## src/rtl/calc3_engine.sv

```systemverilog
// Multi-port command engine: per-port two-cycle operand capture, per-port FIFOs,
// and one shared registered ALU serviced by a round-robin arbiter.
module calc3_engine #(
    parameter int unsigned NUM_PORTS = 4,
    parameter int unsigned DATA_W    = 32,
    parameter int unsigned TAG_W     = 2,
    parameter int unsigned QDEPTH    = 4
) (
    input  logic                          c_clk,
    input  logic                          reset,
    input  logic [NUM_PORTS*4-1:0]        req_cmd_in,
    input  logic [NUM_PORTS*DATA_W-1:0]   req_data_in,
    input  logic [NUM_PORTS*TAG_W-1:0]    req_tag_in,
    output logic [NUM_PORTS*2-1:0]        out_resp,
    output logic [NUM_PORTS*DATA_W-1:0]   out_data,
    output logic [NUM_PORTS*TAG_W-1:0]    out_tag,
    output logic [NUM_PORTS-1:0]          drop_err
);

    localparam int unsigned SH_W  = $clog2(DATA_W);
    localparam int unsigned PTR_W = (QDEPTH > 1) ? $clog2(QDEPTH) : 1;
    localparam int unsigned CNT_W = $clog2(QDEPTH + 1);
    localparam int unsigned PW    = (NUM_PORTS > 1) ? $clog2(NUM_PORTS) : 1;

    localparam logic [3:0] OP_ADD = 4'd1;
    localparam logic [3:0] OP_SUB = 4'd2;
    localparam logic [3:0] OP_SHL = 4'd5;
    localparam logic [3:0] OP_SHR = 4'd6;
    localparam logic [3:0] OP_ROL = 4'd9;
    localparam logic [3:0] OP_ROR = 4'd10;

    localparam logic [1:0] RESP_NONE = 2'd0;
    localparam logic [1:0] RESP_OK   = 2'd1;
    localparam logic [1:0] RESP_ERR  = 2'd2;

    typedef enum logic {CAP_IDLE, CAP_OP2} cap_state_t;

    typedef struct packed {
        logic [3:0]        cmd;
        logic [DATA_W-1:0] op1;
        logic [DATA_W-1:0] op2;
        logic [TAG_W-1:0]  tag;
    } entry_t;

    // ---------------- capture FSMs ----------------
    cap_state_t        cap_state [NUM_PORTS];
    cap_state_t        cap_next  [NUM_PORTS];
    logic [3:0]        cap_cmd   [NUM_PORTS];
    logic [DATA_W-1:0] cap_op1   [NUM_PORTS];
    logic [TAG_W-1:0]  cap_tag   [NUM_PORTS];
    logic [NUM_PORTS-1:0] push;
    entry_t            push_entry [NUM_PORTS];

    always_comb begin
        for (int unsigned p = 0; p < NUM_PORTS; p++) begin
            cap_next[p] = cap_state[p];
            push[p]     = 1'b0;
            unique case (cap_state[p])
                CAP_IDLE: if (req_cmd_in[4*p +: 4] != 4'd0) cap_next[p] = CAP_OP2;
                CAP_OP2: begin
                    cap_next[p] = CAP_IDLE;
                    push[p]     = 1'b1;
                end
                default: cap_next[p] = CAP_IDLE;
            endcase
            push_entry[p] = '{cmd: cap_cmd[p], op1: cap_op1[p],
                              op2: req_data_in[DATA_W*p +: DATA_W], tag: cap_tag[p]};
        end
    end

    always_ff @(posedge c_clk or posedge reset) begin
        if (reset) begin
            for (int unsigned p = 0; p < NUM_PORTS; p++) begin
                cap_state[p] <= CAP_IDLE;
                cap_cmd[p]   <= '0;
                cap_op1[p]   <= '0;
                cap_tag[p]   <= '0;
            end
        end else begin
            for (int unsigned p = 0; p < NUM_PORTS; p++) begin
                cap_state[p] <= cap_next[p];
                if (cap_state[p] == CAP_IDLE && req_cmd_in[4*p +: 4] != 4'd0) begin
                    cap_cmd[p] <= req_cmd_in[4*p +: 4];
                    cap_op1[p] <= req_data_in[DATA_W*p +: DATA_W];
                    cap_tag[p] <= req_tag_in[TAG_W*p +: TAG_W];
                end
            end
        end
    end

    // ---------------- per-port queues ----------------
    entry_t               q_mem   [NUM_PORTS][QDEPTH];
    logic [PTR_W-1:0]     wr_ptr  [NUM_PORTS];
    logic [PTR_W-1:0]     rd_ptr  [NUM_PORTS];
    logic [CNT_W-1:0]     q_count [NUM_PORTS];
    logic [NUM_PORTS-1:0] q_nonempty;
    logic [NUM_PORTS-1:0] q_full;
    logic [NUM_PORTS-1:0] pop;
    logic [NUM_PORTS-1:0] push_ok;

    // A pop in the same cycle frees the slot, so a full queue still accepts.
    always_comb begin
        for (int unsigned p = 0; p < NUM_PORTS; p++) begin
            q_nonempty[p] = (q_count[p] != '0);
            q_full[p]     = (q_count[p] == CNT_W'(QDEPTH));
            push_ok[p]    = push[p] && (!q_full[p] || pop[p]);
        end
    end

    always_ff @(posedge c_clk or posedge reset) begin
        if (reset) begin
            for (int unsigned p = 0; p < NUM_PORTS; p++) begin
                wr_ptr[p]  <= '0;
                rd_ptr[p]  <= '0;
                q_count[p] <= '0;
            end
        end else begin
            for (int unsigned p = 0; p < NUM_PORTS; p++) begin
                if (push_ok[p]) wr_ptr[p] <= wr_ptr[p] + 1'b1;
                if (pop[p])     rd_ptr[p] <= rd_ptr[p] + 1'b1;
                if (push_ok[p] && !pop[p])      q_count[p] <= q_count[p] + 1'b1;
                else if (!push_ok[p] && pop[p]) q_count[p] <= q_count[p] - 1'b1;
            end
        end
    end

    always_ff @(posedge c_clk) begin
        for (int unsigned p = 0; p < NUM_PORTS; p++) begin
            if (push_ok[p]) q_mem[p][wr_ptr[p]] <= push_entry[p];
        end
    end

    // ---------------- round-robin arbiter ----------------
    logic [PW-1:0] rr_ptr;
    logic [PW-1:0] grant_idx;
    logic          grant_valid;
    int unsigned   cand;

    always_comb begin
        grant_valid = 1'b0;
        grant_idx   = '0;
        cand        = 0;
        for (int unsigned i = 0; i < NUM_PORTS; i++) begin
            cand = 32'(rr_ptr) + i;
            if (cand >= NUM_PORTS) cand = cand - NUM_PORTS;
            if (!grant_valid && q_nonempty[cand]) begin
                grant_valid = 1'b1;
                grant_idx   = PW'(cand);
            end
        end
        for (int unsigned p = 0; p < NUM_PORTS; p++) begin
            pop[p] = grant_valid && (grant_idx == PW'(p));
        end
    end

    always_ff @(posedge c_clk or posedge reset) begin
        if (reset) begin
            rr_ptr <= '0;
        end else if (grant_valid) begin
            rr_ptr <= (grant_idx == PW'(NUM_PORTS - 1)) ? '0 : grant_idx + 1'b1;
        end
    end

    // ---------------- shared ALU ----------------
    entry_t              head;
    logic [DATA_W:0]     sum;
    logic [SH_W-1:0]     sh;
    logic [2*DATA_W-1:0] rot_l;
    logic [2*DATA_W-1:0] rot_r;
    logic [1:0]          alu_resp;
    logic [DATA_W-1:0]   alu_data;

    // Rotates come from shifting a doubled operand and keeping one half.
    always_comb begin
        head     = q_mem[grant_idx][rd_ptr[grant_idx]];
        sum      = {1'b0, head.op1} + {1'b0, head.op2};
        sh       = head.op2[SH_W-1:0];
        rot_l    = {head.op1, head.op1} << sh;
        rot_r    = {head.op1, head.op1} >> sh;
        alu_resp = RESP_ERR;
        alu_data = '0;
        case (head.cmd)
            OP_ADD: begin
                if (!sum[DATA_W]) begin
                    alu_resp = RESP_OK;
                    alu_data = sum[DATA_W-1:0];
                end
            end
            OP_SUB: begin
                if (head.op2 <= head.op1) begin
                    alu_resp = RESP_OK;
                    alu_data = head.op1 - head.op2;
                end
            end
            OP_SHL: begin
                alu_resp = RESP_OK;
                alu_data = head.op1 << sh;
            end
            OP_SHR: begin
                alu_resp = RESP_OK;
                alu_data = head.op1 >> sh;
            end
            OP_ROL: begin
                alu_resp = RESP_OK;
                alu_data = rot_l[2*DATA_W-1:DATA_W];
            end
            OP_ROR: begin
                alu_resp = RESP_OK;
                alu_data = rot_r[DATA_W-1:0];
            end
            default: begin
                alu_resp = RESP_ERR;
                alu_data = '0;
            end
        endcase
    end

    // ---------------- response registers ----------------
    logic [1:0]           resp_q [NUM_PORTS];
    logic [DATA_W-1:0]    data_q [NUM_PORTS];
    logic [TAG_W-1:0]     tag_q  [NUM_PORTS];
    logic [NUM_PORTS-1:0] drop_q;

    always_ff @(posedge c_clk or posedge reset) begin
        if (reset) begin
            for (int unsigned p = 0; p < NUM_PORTS; p++) begin
                resp_q[p] <= RESP_NONE;
                data_q[p] <= '0;
                tag_q[p]  <= '0;
            end
            drop_q <= '0;
        end else begin
            for (int unsigned p = 0; p < NUM_PORTS; p++) begin
                resp_q[p] <= RESP_NONE;
                data_q[p] <= '0;
                tag_q[p]  <= '0;
                if (pop[p]) begin
                    resp_q[p] <= alu_resp;
                    data_q[p] <= alu_data;
                    tag_q[p]  <= head.tag;
                end
                if (push[p] && !push_ok[p]) drop_q[p] <= 1'b1;
            end
        end
    end

    always_comb begin
        for (int unsigned p = 0; p < NUM_PORTS; p++) begin
            out_resp[2*p +: 2]          = resp_q[p];
            out_data[DATA_W*p +: DATA_W] = data_q[p];
            out_tag[TAG_W*p +: TAG_W]    = tag_q[p];
        end
        drop_err = drop_q;
    end

endmodule
```

## config.mk

```make
export PLATFORM = ihp-sg13g2
export DESIGN_NAME = calc3_engine
export DESIGN_NICKNAME = d
export VERILOG_FILES = /design/src/rtl/calc3_engine.sv
export SDC_FILE = /design/constraint.sdc
export NUM_CORES = 2
export LEC_CHECK = 0
export BUFFER_PORTS_ARGS = -buffer_cell sg13g2_buf_2
export CAP_MARGIN = 20
export CORE_MARGIN = 25
export CORE_UTILIZATION = 25
export CTS_CLUSTER_DIAMETER = 150
export DETAILED_ROUTE_END_ITERATION = 7
export GPL_ROUTABILITY_DRIVEN = 1
export MAX_ROUTING_LAYER = Metal4
export PLACE_DENSITY = 0.36
export SYNTH_ARGS = -nofsm -noshare
export SYNTH_HDL_FRONTEND = slang
export SYNTH_SLANG_ARGS = --single-unit
```

## constraint.sdc

```tcl
create_clock -name c_clk -period 7 [get_ports c_clk]
set_input_delay 0.7 -clock c_clk [delete_from_list [all_inputs] [get_ports c_clk]]
set_output_delay 0.7 -clock c_clk [all_outputs]
set_load 0.05 [all_outputs]
```

==> results.yml <==
final_layout:
  multi_input_area_um2: 56600
  fin_nets: 8520
  synthToLayoutAreaGrowth_pct: 12.8
  drive_gt1_share_pct: 7.66
  final_common_cell: "dfrbpq_1"
  seqCellArea_um2: 71200
  mostFrequentLayoutCells: "dfrbpq_1 (1454), mux2_1 (1442), tiehi (1120)"
  nFillCells: 36310
yosys:
  ys_warn_count: 1
  syn-cell-area_um2: 138000
  synth.largest_area_cell: "dfrbpq_1"
  synth.top_cells.by_area: "dfrbpq_1 (51%), mux2_1 (19%), buf_1 (3.2%)"
  synth-seq-cells: 1454
  synth_top_cell_area_share_pct: 51.5
  yosysUniqueCellTypes: 42
  ys_seq_area_share_pct: 51.5
  syn_inst: 6914
  avgSynthCellArea_um2: 20.0
die:
  start_util_pct: 25.1
  rows: 196
  die_y_um: 794
  fp.dieW_um: 794
  core_um2: 551000
  die_area_um2: 630000
  nWellTaps: 0
  io-pin-count: 302
clock_network:
  path_clk_slew_ns: 0.03
  cts.hold.buffers_added: 0
  post_cts_resized: 0
  cts.sinks: 1454
  cts_root_buf: "buf_16"
  cts_tree: "done"
  h-tree-depth: 5
  postCtsSetupBuffers: 0
  clk_latency_ns: 0.45
  clockBufferDepth: 4
  cts_buffers: 221
global_routing:
  grt_pass1_vias: 58879
  grt-ovfl-total: 0
  grt_pass1_wl_mm: 583
  grt_max_degree: 9
  grt_usage_pct: 11.8
  antenna_found_initial: 17
timing:
  finClkSkew_ns: 0.0249
  hold_viol_final: 0
  final-setup-viol-count: 0
  tns_ns: 0
  fin_crit_sh_pct: 93.6
  drv_fanout: 0
  rsz0062_at_grt: "false"
  fmax_mhz: 153
  setup_ws_ns: 0.446
  hold_ws_ns: 0.278
  period_needed_ns: 6.55
  tightest_slew_ns: 1.83
  max-slew-margin-rel_pct: 27.0
  drv_slew: 0
placed_design:
  gp_congestion: 0.652
  hpwlAfterDp_mm: 348
  portBuffers: 301
  pre_cts_ws_ns: 0.470
worst_hold_path:
  worstHoldEndpoint: "drop_err[3]$_DFFE_PP0P_"
  min_path_cells: 1
  hp-class: "reg2reg"
  worstHoldStart: "drop_err[3]$_DFFE_PP0P_"
critical_path:
  slowest_stage: "a221oi_1"
  worstRegToRegCells: 26
  r2r_start: "q_count[4]$_DFFE_PP0P_"
  cp_slowest_stage_delay_ns: 1.06
  path_buf_inv: 8
  rrSetupSlack_ns: 0.45
  cp_common_cell: "buf_1"
  cp.arrival_ns: 6.88
  worstSetupStartpointType: "register"
  path_max_fanout: 8
  cpLargestDelayFamily: "compound AO/OA/AOI/OAI gates"
  cp-end-kind: "register"
  reg2reg_to: "out_data[45]$_DFF_PP0_"
  critPathRequiredTime_ns: 7.32
  path_class: "reg2reg"
routing:
  vias_per_cell: 6.49
  wl_per_cell_um: 51.6
  drc: 0
  vias: 54499
  wirelength_mm: 434
  ant_nets: 0
  drtIter0Drc: 2930
  dr.pass1.iters: 5
outcome:
  status: "finished, final reports clean"
job:
  drv_cap: 0
-- worst max path at each step --
stage,startpoint,end,slack (ns),cells after the start
2_1_floorplan,reset,cap_cmd[0]$_DFFE_PP0P_,0.47,1
3_3_place_gp,q_count[4]$_DFFE_PP0P_,out_data[13]$_DFF_PP0_,0.41,26
3_5_place_dp,q_count[4]$_DFFE_PP0P_,out_data[45]$_DFF_PP0_,0.47,26
4_1_cts,q_count[4]$_DFFE_PP0P_,out_data[45]$_DFF_PP0_,0.45,26
5_1_grt,q_count[4]$_DFFE_PP0P_,out_data[109]$_DFF_PP0_,0.02,26
6_report,q_count[4]$_DFFE_PP0P_,out_data[45]$_DFF_PP0_,0.45,26
-- layout make-up --
cell class	count	area share (%)
flip-flops and latches	1454	45.6
multi-input cells	4345	36.3
clock buffers	232	6.72
repair buffers	1087	5.58
tie cells	1120	5.21
inverters	137	0.480
diodes	17	0.0593
clock inverters	5	0.0186
-- routing by layer --
metal / track usage (%) / wire length, um / part of all wire (%) / vias up
Metal5: - / 0 / 0 / -
Metal2: 18.0 / 202000 / 47 / 26221
Metal1: - / - / - / 27407
Metal3: 16.3 / 225000 / 52 / 871
Metal4: 0.0739 / 7120 / 1.6 / 0
-- registers in the layout (all words and copies together), names as in the netlist --
register and cells:
out_data 128, cap_state 4, cap_tag 8, rd_ptr 8
out_resp 8, cap_op1 128, q_count 12, q_mem 1120
out_tag 8, drop_err 4, wr_ptr 8, rr_ptr 2
cap_cmd 16
-- metrics by stage --
stage	std cells	instance area [um^2]	utilization [%]
floorplan	8033	146000	-
global placement	8143	145000	26.4
detailed placement	8143	145000	26.4
CTS	8380	156000	28.3
global route	8394	156000	28.3
finish	8397	156000	28.3
-- worst reg2reg max path: cells and delay by family (launching register included) --
family / cells / stage delay (ns)
compound gates: 9 / 2.99
simple gates: 9 / 1.73
buf+inv: 8 / 1.48
flops: 1 / 0.23
-- cell usage after synthesis (all sizes together) --
cell type / number
and2: 225
xor2: 19
nand3: 99
and3: 100
and4: 24
nand2b: 209
nand3b: 12
mux2: 1442
buf: 977
nor2b: 58
mux4: 58
dfrbpq: 1454
or2: 43
nor4: 64
nor2: 319
nor3: 111
a21o: 53
xnor2: 51
or4: 20
nand2: 332
or3: 17
a21oi: 190
inv: 137
tiehi: 1
a221oi: 274
a22oi: 249
o21ai: 308
nand4: 68
-- kinds of logic (layout without fill, tap and decap cells) --
logic type,Yosys count,in the layout,share of synthesized area (%)
AO/OA/AOI/OAI,1074,1074,8.59
XOR/XNOR,70,70,0.735
buffers and inverters,1114,1461,7.57
flip-flops,1454,1454,51.5
multiplexers,1500,1500,20.5
other,1,1137,0.00525
AND/OR/NAND/NOR,1701,1701,11.1
Power is not shown: default switching activity piles up to over one toggle a cycle in this logic, so the estimate is an artifact.
